`src/rtl/mux_4_arbiter_nb_pkg.sv`:
```
`default_nettype none
// +------------------------------------------------------------------+
// | mux_4_arbiter_nb_pkg                                             |
// | Shared constants for the round-robin 4-to-1 mux arbiter.         |
// | Rev 1.0                                                          |
// +------------------------------------------------------------------+
package mux_4_arbiter_nb_pkg;

  localparam int CNT_W = 4;

  typedef logic [CNT_W-1:0] cnt_t;
  typedef logic [1:0]       idx_t;
  typedef logic             state_t;

  localparam state_t ST_IDLE  = 1'b0;
  localparam state_t ST_BURST = 1'b1;

  localparam idx_t REQ_A = 2'd0;
  localparam idx_t REQ_B = 2'd1;
  localparam idx_t REQ_C = 2'd2;
  localparam idx_t REQ_D = 2'd3;

endpackage
`default_nettype wire

```
`src/rtl/mux_4_arbiter_nb_if.sv`:
```
`default_nettype none
// +------------------------------------------------------------------+
// | mux_4_arbiter_nb_if                                              |
// | Requester / downstream bundle for the shared mux arbiter.        |
// | Rev 1.0                                                          |
// +------------------------------------------------------------------+
interface mux_4_arbiter_nb_if #(
  parameter int N = 4
);

  logic [3:0]   req;
  logic [N-1:0] A;
  logic [N-1:0] B;
  logic [N-1:0] C;
  logic [N-1:0] D;
  logic         out_ready;
  logic [3:0]   gnt;
  logic [1:0]   S;
  logic [N-1:0] Y;
  logic         out_valid;
  logic         busy;

  // master: requesters plus downstream sink; slave: the arbiter itself
  modport master (
    output req, A, B, C, D, out_ready,
    input  gnt, S, Y, out_valid, busy
  );

  modport slave (
    input  req, A, B, C, D, out_ready,
    output gnt, S, Y, out_valid, busy
  );

endinterface
`default_nettype wire

```
`src/rtl/mux_4_to_1_nb.sv`:
```
`default_nettype none
// +------------------------------------------------------------------+
// | mux_4_to_1_nb                                                    |
// | N-bit 4-to-1 combinational multiplexer.                          |
// | Rev 1.0                                                          |
// +------------------------------------------------------------------+
module mux_4_to_1_nb #(
  parameter int N = 4
) (
  input  logic [N-1:0] A,
  input  logic [N-1:0] B,
  input  logic [N-1:0] C,
  input  logic [N-1:0] D,
  input  logic [1:0]   S,
  output logic [N-1:0] Y
);

  always_comb begin
    Y = A;
    case (S)
      2'd0: Y = A;
      2'd1: Y = B;
      2'd2: Y = C;
      2'd3: Y = D;
      default: Y = A;
    endcase
  end

endmodule
`default_nettype wire

```
`src/rtl/mux_4_arbiter_nb.sv`:
```
`default_nettype none
// +------------------------------------------------------------------+
// | mux_4_arbiter_nb                                                 |
// | Round-robin arbiter / burst sequencer owning a shared 4:1 mux.   |
// | Rev 1.0                                                          |
// +------------------------------------------------------------------+
module mux_4_arbiter_nb
  import mux_4_arbiter_nb_pkg::*;
#(
  parameter int N         = 4,
  parameter int MAX_BURST = 4
) (
  input  logic               clk,
  input  logic               rst,
  mux_4_arbiter_nb_if.slave  bus
);

  localparam cnt_t LAST_BEAT = cnt_t'(MAX_BURST - 1);

  state_t state_q, state_d;
  idx_t   ptr_q,   ptr_d;
  idx_t   s_q,     s_d;
  logic [3:0] gnt_q, gnt_d;
  cnt_t   cnt_q,   cnt_d;

  logic   req_s;
  logic   xfer;
  idx_t   winner;

  // Lowest offset from ptr wins, so scan offsets high-to-low and keep the last hit.
  function automatic idx_t rr_pick(input logic [3:0] r, input idx_t p);
    idx_t idx;
    rr_pick = p;
    for (int i = 3; i >= 0; i--) begin
      idx = p + idx_t'(i);
      if (r[idx]) rr_pick = idx;
    end
  endfunction

  assign winner = rr_pick(bus.req, ptr_q);
  assign req_s  = bus.req[s_q];
  assign xfer   = (state_q == ST_BURST) && req_s && bus.out_ready;

  always_ff @(posedge clk) begin
    if (rst) begin
      state_q <= ST_IDLE;
      ptr_q   <= REQ_A;
      s_q     <= REQ_A;
      gnt_q   <= 4'b0000;
      cnt_q   <= '0;
    end else begin
      state_q <= state_d;
      ptr_q   <= ptr_d;
      s_q     <= s_d;
      gnt_q   <= gnt_d;
      cnt_q   <= cnt_d;
    end
  end

  always_comb begin
    state_d = state_q;
    ptr_d   = ptr_q;
    s_d     = s_q;
    gnt_d   = gnt_q;
    cnt_d   = cnt_q;
    case (state_q)
      ST_IDLE: begin
        if (|bus.req) begin
          s_d     = winner;
          gnt_d   = 4'b0001 << winner;
          cnt_d   = '0;
          state_d = ST_BURST;
        end
      end
      ST_BURST: begin
        // S is left in place on exit so Y keeps following the last owner while idle.
        if (!req_s || (xfer && cnt_q == LAST_BEAT)) begin
          state_d = ST_IDLE;
          gnt_d   = 4'b0000;
          ptr_d   = s_q + 2'd1;
          cnt_d   = '0;
        end else if (xfer) begin
          cnt_d   = cnt_q + cnt_t'(1);
        end
      end
      default: begin
        state_d = ST_IDLE;
        gnt_d   = 4'b0000;
      end
    endcase
  end

  always_comb begin
    bus.gnt       = gnt_q;
    bus.S         = s_q;
    bus.busy      = (state_q == ST_BURST);
    bus.out_valid = (state_q == ST_BURST) && req_s;
  end

  mux_4_to_1_nb #(
    .N (N)
  ) u_mux (
    .A (bus.A),
    .B (bus.B),
    .C (bus.C),
    .D (bus.D),
    .S (s_q),
    .Y (bus.Y)
  );

endmodule
`default_nettype wire

```
`src/flat_wrapper.sv`:
```
// flat-port wrapper written by rule: the top's interface ports become plain ports
module mux_4_arbiter_nb_flat import mux_4_arbiter_nb_pkg::*;
#(
  parameter int N         = 4,
  parameter int MAX_BURST = 4
)
  (clk, rst, bus_req, bus_A, bus_B, bus_C, bus_D, bus_out_ready, bus_gnt, bus_S, bus_Y, bus_out_valid, bus_busy);
  mux_4_arbiter_nb_if #(.N(N)) bus_i ();
  input  logic clk;
  input  logic rst;
  input wire logic [$bits(bus_i.req)-1:0] bus_req;
  input wire logic [$bits(bus_i.A)-1:0] bus_A;
  input wire logic [$bits(bus_i.B)-1:0] bus_B;
  input wire logic [$bits(bus_i.C)-1:0] bus_C;
  input wire logic [$bits(bus_i.D)-1:0] bus_D;
  input wire logic [$bits(bus_i.out_ready)-1:0] bus_out_ready;
  output wire logic [$bits(bus_i.gnt)-1:0] bus_gnt;
  output wire logic [$bits(bus_i.S)-1:0] bus_S;
  output wire logic [$bits(bus_i.Y)-1:0] bus_Y;
  output wire logic [$bits(bus_i.out_valid)-1:0] bus_out_valid;
  output wire logic [$bits(bus_i.busy)-1:0] bus_busy;
  assign bus_i.req = bus_req;
  assign bus_i.A = bus_A;
  assign bus_i.B = bus_B;
  assign bus_i.C = bus_C;
  assign bus_i.D = bus_D;
  assign bus_i.out_ready = bus_out_ready;
  assign bus_gnt = bus_i.gnt;
  assign bus_S = bus_i.S;
  assign bus_Y = bus_i.Y;
  assign bus_out_valid = bus_i.out_valid;
  assign bus_busy = bus_i.busy;
  mux_4_arbiter_nb #(.N(N), .MAX_BURST(MAX_BURST)) u_core (.clk(clk), .rst(rst), .bus(bus_i));
endmodule
```
`config.mk`:
```
export PLATFORM = asap7
export DESIGN_NAME = mux_4_arbiter_nb_flat
export DESIGN_NICKNAME = d
export VERILOG_FILES = /design/src/rtl/mux_4_arbiter_nb_pkg.sv /design/src/rtl/mux_4_arbiter_nb_if.sv /design/src/rtl/mux_4_to_1_nb.sv /design/src/rtl/mux_4_arbiter_nb.sv /design/src/flat_wrapper.sv
export SDC_FILE = /design/constraint.sdc
export NUM_CORES = 1
export LEC_CHECK = 0
export BUFFER_PORTS_ARGS = -buffer_cell BUFx2_ASAP7_75t_R
export CAP_MARGIN = 15
export CORE_ASPECT_RATIO = 1.25
export CORE_MARGIN = 2.5
export CORE_UTILIZATION = 34
export CORNER = TC
export DETAILED_ROUTE_END_ITERATION = 10
export GPL_ROUTABILITY_DRIVEN = 0
export GPL_TIMING_DRIVEN = 0
export SETUP_SLACK_MARGIN = 15.0
export SYNTH_ARGS = -nofsm -noshare
export SYNTH_HDL_FRONTEND = slang
export SYNTH_SLANG_ARGS = --single-unit
```
`constraint.sdc`:
```
# times in ps, capacitances in fF
create_clock -name clk -period 275 [get_ports clk]
set_input_delay 0 -clock clk [delete_from_list [all_inputs] [get_ports clk]]
set_output_delay 0 -clock clk [all_outputs]
set_load 5 [all_outputs]
```
# Yosys cells after proc, flatten, opt, wreduce, memory -nomap -nowiden
# Index checks and enable logic that the tools add are counted.
[word_totals]
inputBits = 23
output_inout_bits = 12
reg_bits = 13
wordCells = 60
[op_classes]
n_lt_le_gt_ge = 5
n_mux = 25
reduce_logical = 11
bitwise = 1
addsub = 5
eq_ne = 7
shift = 1
[ops]
columns = ["operator", "count"]
rows = [
  ["$mux W4", 5],
  ["$pmux W4 S2", 2],
  ["$pmux W4 S4", 1],
  ["$lt A2 B3 Y1 const B", 5],
  ["$bmux W1 S2", 5],
  ["$mux W2", 4],
  ["$reduce_and A2 Y1", 4],
  ["$mux W1", 7],
  ["$add A2 B1 Y2 const B", 2],
  ["$add A2 B2 Y2 const B", 2],
  ["$add A4 B1 Y4 const B", 1],
  ["$eq A2 B2 Y1 const B", 2],
  ["$eq A4 B2 Y1 const B", 1],
  ["$reduce_or A4 Y1", 1],
  ["$shl A1 B2 Y4 const A", 1],
  ["$logic_and A1 B1 Y1", 3],
  ["$ne A3 B3 Y1 const B", 1],
  ["$eq A2 B1 Y1 const B", 1],
  ["$logic_not A2 Y1", 1],
  ["$ne A2 B1 Y1 const B", 1],
  ["$ne A2 B2 Y1 const B", 1],
  ["$pmux W1 S2", 1],
  ["$logic_not A1 Y1", 1],
  ["$logic_or A1 B1 Y1", 1],
  ["$not A1 Y1", 1],
]

# Logic depth before layout (Yosys ltp)
# Gate-level depths: netlist of the first run.
[depth]
ltp_word = 10
mapped_depth = 6
ltp_nobuf = 5

# By module
# A second synthesis of the first run with hierarchy kept.
[unflattened]
hier_cells = 124
hier_area_um2 = 14.842
[by_module_without_submodules]
columns = ["module", "area_each_um2", "seq_area_each_um2", "cells_each", "n_inst"]
rows = [
  ["mux_4_arbiter_nb", 11.941, 3.791, 93, 1],
  ["mux_4_to_1_nb", 2.901, 0.000, 31, 1],
]

# Worst setup path after synthesis of the first run
# OpenSTA, ideal clock, no wires.
[synth_path]
kind = "reg2reg"
startpoint = "register u_core.s_q[0], in the netlist u_core.bus.S[0]"
endpoint = "register u_core.cnt_q[0]"
stages_incl_launch_ff = 7
setup_time_ps = 20.3
period_less_slack_ps = 253.1
t_required_ps = 254.7
path_buffers = 1
setup_slack_ps = 21.9
t_arrival_ps = 232.8
cell_sequence = "DFFHQNx1 > BUFx4f > INVx2 > AO211x2 > AND3x1 > AO21x1 > AND3x2"
[synth_between]
elab_chain_len = 8
word_cells_on_any_way = 11
classes_between = "eq/ne: 1; mux: 4; reduce/logical: 6"
[synth_rtl]
columns = ["item", "line", "source"]
rows = [
  ["start, declared", "mux_4_arbiter_nb.sv:22", "idx_t s_q, s_d;"],
  ["start signal, assigned", "mux_4_arbiter_nb.sv:48", "s_q <= REQ_A;"],
  ["start signal, assigned", "mux_4_arbiter_nb.sv:54", "s_q <= s_d;"],
  ["$bmux W1 S2 (*)", "mux_4_arbiter_nb.sv:41", "assign req_s = bus.req[s_q];"],
  ["$mux W1 (not written as such) (*)", "mux_4_arbiter_nb.sv:41", ""],
  ["$logic_and A1 B1 Y1 (*)", "n/a", ""],
  ["via bus_out_valid", "flat_wrapper.sv:20", "output wire logic [$bits(bus_i.out_valid)-1:0] bus_out_valid;"],
  ["$logic_and A1 B1 Y1 (*)", "mux_4_arbiter_nb.sv:42", "assign xfer = (state_q == ST_BURST) && req_s && bus.out_ready;"],
  ["$logic_and A1 B1 Y1", "mux_4_arbiter_nb.sv:77", "if (!req_s || (xfer && cnt_q == LAST_BEAT)) begin"],
  ["$logic_or A1 B1 Y1", "mux_4_arbiter_nb.sv:77", ""],
  ["$mux W4 / $ne A3 B3 Y1 (equally long branches)", "n/a", ""],
  ["$pmux W4 S2 / $reduce_and A2 Y1 (equally long branches)", "n/a", ""],
  ["end signal, assigned", "mux_4_arbiter_nb.sv:56", "cnt_q <= cnt_d;"],
  ["end, declared", "mux_4_arbiter_nb.sv:24", "cnt_t cnt_q, cnt_d;"],
]
# The timed path passes the listed nets; every way through them passes the cells marked *. The select of a mux whose other input is x is not followed.
# A chain may end at the register's enable or synchronous reset.

# Worst setup path after layout of the first run
[layout_path]
startpoint = "register u_core.s_q[1], in the netlist u_core.bus.S[1]"
endpoint = "output port bus_Y[2]"
[layout_between]
elab_chain_len = 2
word_cells_on_any_way = 5
classes_between = "eq/ne: 3; mux: 1; reduce/logical: 1"
[layout_rtl]
columns = ["item", "line", "source"]
rows = [
  ["$eq A2 B2 Y1, or another cell as far along", "mux_4_to_1_nb.sv:20", "case (S)"],
  ["$pmux W4 S4 (*)", "mux_4_to_1_nb.sv:20", ""],
  ["end, declared", "flat_wrapper.sv:19", "output wire logic [$bits(bus_i.Y)-1:0] bus_Y;"],
]
# Mark *: on every way between the ends. The rest lies on a longest branch, timed or not.

==> flow_summary.ini, run 1 <==
[timing]
grt_setup_unrepaired = yes
timing_max_transition_violations_final = 0
max_freq_ghz = 3.93
slew_headroom = 0.777
setup_viol = 0
worst_pin_slew_ps = 71.4
final.period_utilization = 0.926
finalCriticalPeriod_ps = 255
final.setup.tns_ps = 0
clock_skew_ps = 2.45
finalHoldViolCount = 0

[cells_and_area]
post_route_cells_drive_above_1_share = 0.553
final_net_count = 185
fin_area_sq_um = 19.1
area.growth.synth_to_final_pct = 30.4
n_antenna_cell = 0
fillCellCount = 232
finalCoreUtilization = 0.470

[yosys]
synth_area_leaders = DFFHQNx1_ASAP7_75t_R, AO21x1_ASAP7_75t_R, AND2x2_ASAP7_75t_R, OA21x2_ASAP7_75t_R, AND3x1_ASAP7_75t_R
mappedNetlistArea_sq_um = 14.6
synthMostInstantiatedCell = AO21x1_ASAP7_75t_R
netlist.area_leader.share = 0.259
synth.cells.most_frequent = AO21x1_ASAP7_75t_R, AND2x2_ASAP7_75t_R, DFFHQNx1_ASAP7_75t_R, INVx1_ASAP7_75t_R, AND3x1_ASAP7_75t_R
yosys_register_bits = 13
synth.yosys.seq_area_share = 0.259
synth.yosys.warnings = 1
syn-num-nets = 145
main_flop_type_after_synthesis = DFFHQNx1_ASAP7_75t_R
asr_flop_ratio_synth = 0
post_synth.cell_area_avg_sq_um = 0.120
postSynthCellCount = 122
synth.lib_cells_used.distinct = 31
yosysTopAreaCell = DFFHQNx1_ASAP7_75t_R

[floorplan]
die_y_microns = 12.3
die_area_sq_um = 134
core_region_area_sq_um = 40.6
num_rows = 26
die_w_microns = 10.9
ios = 35
initial_utilization = 0.360

[global_route]
wire_length_of_the_first_global_routing_pass_microns = 565
global_route.overflow_total = 0
grt_pass1_vias = 1202
grt_start_max_net_pins = 11
track_usage = 0.0328

[setup_path]
timing.reg2reg.setup_slack_ps = 27
setup.worst_path.start = u_core.bus.S[1]
cp-endpoint = bus_Y[2]
crit_path_max_fanout = 10
regToRegEndpoint = u_core.cnt_q[1]
crit_path_required_time_ps = 275
path_cells = INVx1 -> BUFx3 -> AO21x1 -> OR2x2 -> OA21x2 -> BUFx2
ff2ff_path_depth = 6
worst_path_max_delay_cell = DFFHQNx1_ASAP7_75t_R
cp-start-kind = flip-flop
worstPathArrival_ps = 255
regToRegStartpoint = u_core.bus.S[1]
critPathKind = reg -> out
timing.critical_path.to_type = primary output
critPathMaxStageDelay_ps = 61

[cts]
clk_latency_ps = 42
cts_buffer_depth = 2
cts_sinks = 13
cts_made_buffers = 3
cts.htree.levels = 1
clkSlewWorstSetupHoldPaths_ps = 25
root_buffer = BUFx2_ASAP7_75t_R
cts_tree = done

[place]
dpl.hpwl_microns = 299
place.port_buffers = 32
placement.cell_area_sq_um = 18.5

[pwr]
fin_total_pwr_w = 0.000196
power_density_nw_per_um2 = 10300
power.ir.vdd_worst_v = 0.00400
power.static_leakage_nw = 15.7

[detailed_routing]
first_pass_iters = 2
drt-vias-per-instance = 5.76
avgRoutedWirePerCell_microns = 1.71
drc_marker_count_from_the_first_detailed_route_iteration = 22
drt-total-wl_microns = 364
drc = 0
dr_total_vias = 1227
antenna_left = 0

[min_path]
min-delay-path-class = in -> reg

[job]
number_of_violations_of_the_max_capacitance_limit = 0

[status]
status = completed
==> per-stage QoR <==
stage / hold slack [ps] / std cells / setup slack, ps
global placement: 36.1 / 206 / 14.4
floorplan: 17.8 / 122 / 21.9
CTS: 2.82 / 212 / 15.6
detailed placement: 37.1 / 206 / 14.4
finish: 3.59 / 213 / 20.4
global route: 2.49 / 213 / 10.9
==> state kept, by name, indices dropped and copies added, names as in the netlist <==
signal           cells
u_core.cnt_q         4
u_core.bus.S         2
u_core.bus.busy      1
u_core.bus.gnt       4
u_core.ptr_q         2
==> repair_timing <==
action                     4_1_cts  5_1_grt
hold buffers                     2        0
setup endpoints to repair        4        6
setup buffers                    0        1
gates resized for setup          1        0
pin swaps                        0        1
hold endpoints to repair         3        0
==> report_power, final <==
part,internal (W),switching (W)
clock,0.0000148,0.0000190
sequential,0.0000632,0.00000407
combinational,0.0000456,0.0000493
==> worst min path at each step <==
| stage | start | endpoint | slack (ps) | cells past startpoint |
|---|---|---|---|---|
| 6_report | rst | u_core.bus.gnt[0] | 4 | 4 |
| 5_1_grt | rst | u_core.bus.gnt[0] | 2 | 4 |
| 4_1_cts | rst | u_core.bus.gnt[0] | 3 | 4 |
| 3_5_place_dp | rst | u_core.bus.gnt[0] | 37 | 3 |
| 3_3_place_gp | rst | u_core.bus.gnt[1] | 36 | 3 |
| 2_1_floorplan | rst | u_core.bus.gnt[0] | 18 | 2 |
==> cells in the final DEF, fill, tap and decap left out, types with 2 or more instances in the layout <==
master	netlist	final
OAI22x1_ASAP7_75t_R	2	2
BUFx2_ASAP7_75t_R	2	39
BUFx6f_ASAP7_75t_R	2	3
AO21x1_ASAP7_75t_R	15	15
AND3x1_ASAP7_75t_R	8	8
OR2x2_ASAP7_75t_R	7	7
AOI211x1_ASAP7_75t_R	2	2
INVx1_ASAP7_75t_R	13	13
AND2x2_ASAP7_75t_R	13	13
NOR2x1_ASAP7_75t_R	2	2
OA31x2_ASAP7_75t_R	2	2
OA21x2_ASAP7_75t_R	7	7
BUFx3_ASAP7_75t_R	1	2
OA211x2_ASAP7_75t_R	4	4
DFFHQNx1_ASAP7_75t_R	13	13
AO211x2_ASAP7_75t_R	2	2
AOI21x1_ASAP7_75t_R	3	3
AND3x2_ASAP7_75t_R	4	4
NAND2x1_ASAP7_75t_R	7	7
INVx2_ASAP7_75t_R	2	2
==> layer usage <==
metal  track usage  vias up  routed length [microns]
M7               0        -                        0
M6               0        0                        0
M5          0.0300        0                       46
M4         0.00849       32                       18
M3          0.0660       57                      183
M2          0.0569      636                      116
M1               -      502                        -
==> worst max-delay path, delay by kind of cell, from the launching register on <==
family                 cells  cell delay (ps)
DFF                        1               61
buffers and inverters      3               87
and+or+nand+nor            1               22
AOI/OAI and AO/OA          2               41
==> cell families after synthesis <==
kind of cell           synth area share
AND/OR/NAND/NOR                   0.281
AO/OA/AOI/OAI                     0.357
buffers and inverters            0.0908
flip-flops                        0.259
XOR/XNOR                         0.0110
==> area by class of cell <==
class,instances,area (sq um),share of cell area
tap,52,1.52,0.0796
inverter,15,0.685,0.0360
buffer,6,0.656,0.0344
clock buffer,4,0.292,0.0153
sequential,13,3.79,0.199
timing repair buffer,35,2.62,0.138
multi-input combinational,88,9.49,0.498
No activity file was read; power rests on OpenSTA's default activity.
==> run 2: changes to the inputs <==
clock period = 220 ps   (was 275 ps; I/O delays follow)
==> run 2 against run 1 <==
The run now ends with negative setup slack unresolved. Count of clock-buffer cells in the layout unchanged. Sequential cell count unchanged. Sequential share of layout area decreased by 1.3 points. Register-to-register slack worse by 52 ps. Cell count grew 3.3%. Sequential power is 25% higher. Utilization increased by 3.3 points. Global-route usage grew 0.17 points. Worst setup slack got worse by 45 ps. Clock skew up 0.072 ps. Critical path type is now reg -> reg. Total power grew 36%.
==> flow_summary.ini, run 2 (synthesis results as in run 1) <==
[status]
status = complete, but fails checks
violated_checks = negative setup slack

[setup_path]
timing.critical_path.to_type = flip-flop
timing.reg2reg.setup_slack_ps = -25
cp-start-kind = flip-flop
regToRegEndpoint = u_core.cnt_q[1]
setup.worst_path.start = u_core.bus.S[1]
worstPathArrival_ps = 276
crit_path_max_fanout = 6
ff2ff_path_depth = 6
critPathKind = reg -> reg
regToRegStartpoint = u_core.bus.S[1]
crit_path_required_time_ps = 251

[timing]
grt_setup_unrepaired = yes
setup_ws_ps = -25.0
timing_max_transition_violations_final = 0
clock_skew_ps = 2.53
worst_pin_slew_ps = 77.7
slew_headroom = 0.757
finalCriticalPeriod_ps = 245
final.period_utilization = 1.11
setup_viol = 15
max_freq_ghz = 4.08
finalHoldViolCount = 0

[pwr]
power_density_nw_per_um2 = 13000
power.net_switching_w = 0.0000947
power_frac_comb = 0.525
p_clk_frac = 0.158
power.switching_fraction = 0.357
power_report.internal_total_w = 0.000171
power.static_leakage_nw = 18.1
power.sequential.fraction = 0.316
fin_total_pwr_w = 0.000266
power.ir.vdd_worst_v = 0.00634

[detailed_routing]
avgRoutedWirePerCell_microns = 1.71
drt-vias-per-instance = 5.75
first_pass_iters = 2
top_layer_used = M5
m3_wirelength_microns = 186
drc_marker_count_from_the_first_detailed_route_iteration = 15
detail_route.wirelength.m2_microns = 120
antenna_left = 0
drt-total-wl_microns = 377
route.m4.wl_microns = 18
drc = 0
dr_total_vias = 1264

[floorplan]
die_w_microns = 10.9
die_area_sq_um = 134
initial_utilization = 0.360
die_y_microns = 12.3
num_rows = 26
ios = 35
core_region_area_sq_um = 40.6

[cts]
cts_made_buffers = 3
root_buffer = BUFx2_ASAP7_75t_R
clkSlewWorstSetupHoldPaths_ps = 25
cts_buffer_depth = 2
cts.htree.levels = 1
cts_tree = done
clk_latency_ps = 42
cts_sinks = 13

[min_path]
min_to = u_core.bus.gnt[0]
min_from = rst
min-delay-path-class = in -> reg
min_path_cells = 4

[cells_and_area]
post_route_cells_drive_above_1_share = 0.589
n_antenna_cell = 0
fin_area_sq_um = 20.4
layout_commonest_cell = BUFx2_ASAP7_75t_R
area.growth.synth_to_final_pct = 39.7
layout_common_cells = BUFx2_ASAP7_75t_R, AO21x1_ASAP7_75t_R, DFFHQNx1_ASAP7_75t_R
final_net_count = 192

[global_route]
global_route.overflow_total = 0
grt_pass1_vias = 1238
wire_length_of_the_first_global_routing_pass_microns = 586
track_usage = 0.0345
grt_start_max_net_pins = 11

[place]
place.port_buffers = 32
dpl.hpwl_microns = 305
placement.cell_area_sq_um = 18.5

[job]
number_of_violations_of_the_max_capacitance_limit = 0
==> run 2: changes by cell type in the layout (fill, tap and decap cells not counted), sizes merged <==
cell	delta
BUF	+7
==> run 2: layout make-up <==
type | count | area (sq um)
Multi-Input combinational cell | 88 | 9.68
Inverter | 15 | 0.714
Fill cell | 240 | 20.1
Tap cell | 52 | 1.52
Buffer | 6 | 0.773
Sequential cell | 13 | 3.79
Clock buffer | 4 | 0.292
Timing Repair Buffer | 42 | 3.65
==> run 2: critical path: stages, from the launching register on <==
cell                  delay, ps
DFFHQNx1_ASAP7_75t_R         71
BUFx6f_ASAP7_75t_R           27
AND2x4_ASAP7_75t_R           20
AO211x2_ASAP7_75t_R          25
AO31x2_ASAP7_75t_R           32
AND3x4_ASAP7_75t_R           32
AND3x2_ASAP7_75t_R           27
==> run 2: power by group through the flow <==
stage | registers [W] | logic (W) | clock network, W
6_report | 0.0000840 | 0.000140 | 0.0000421
5_1_grt | 0.0000847 | 0.000146 | 0.0000453
4_1_cts | 0.0000842 | 0.000141 | 0.0000425
3_5_place_dp | 0.0000872 | 0.000118 | 0
3_3_place_gp | 0.0000871 | 0.000117 | 0
2_1_floorplan | 0.0000865 | 0.0000926 | 0
==> run 2: how the worst max path moves through the flow <==
stage,slack [ps],endpoint,depth (start not counted)
CTS,-26,u_core.cnt_q[1],6
floorplan,-24,u_core.cnt_q[1],6
detailed placement,-40,u_core.cnt_q[2],6
global route,-31,u_core.cnt_q[1],6
finish,-25,u_core.cnt_q[1],6
global placement,-36,u_core.cnt_q[1],6
==> run 2: metrics by stage <==
step	hold slack, ps	cells	util	TNS [ps]	worst slack [ps]
after floorplan	18.7	122	-	-96.4	-23.5
after global placement	37.3	206	0.457	-177	-35.9
after detailed placement	38.0	206	0.457	-207	-40.3
after CTS	4.01	220	0.503	-319	-26.0
after global routing	3.48	220	0.503	-413	-31.3
final	4.19	220	0.503	-304	-25.0
==> run 2: what timing repair did <==
action / CTS / global route
hold buffers: 2 / 0
setup endpoints to repair: 18 / 16
endpoints found under the hold margin: 3 / 0
resized for setup: 23 / 0
pin swaps: 4 / 1
cloned: 1 / 0
setup buffers: 7 / 0
==> run 2: per-layer routing <==
metal	up-vias	GRT usage
M2	656	0.0589
M6	0	0
M4	31	0.00644
M1	516	-
M3	61	0.0713
M7	-	0
M5	0	0.0327
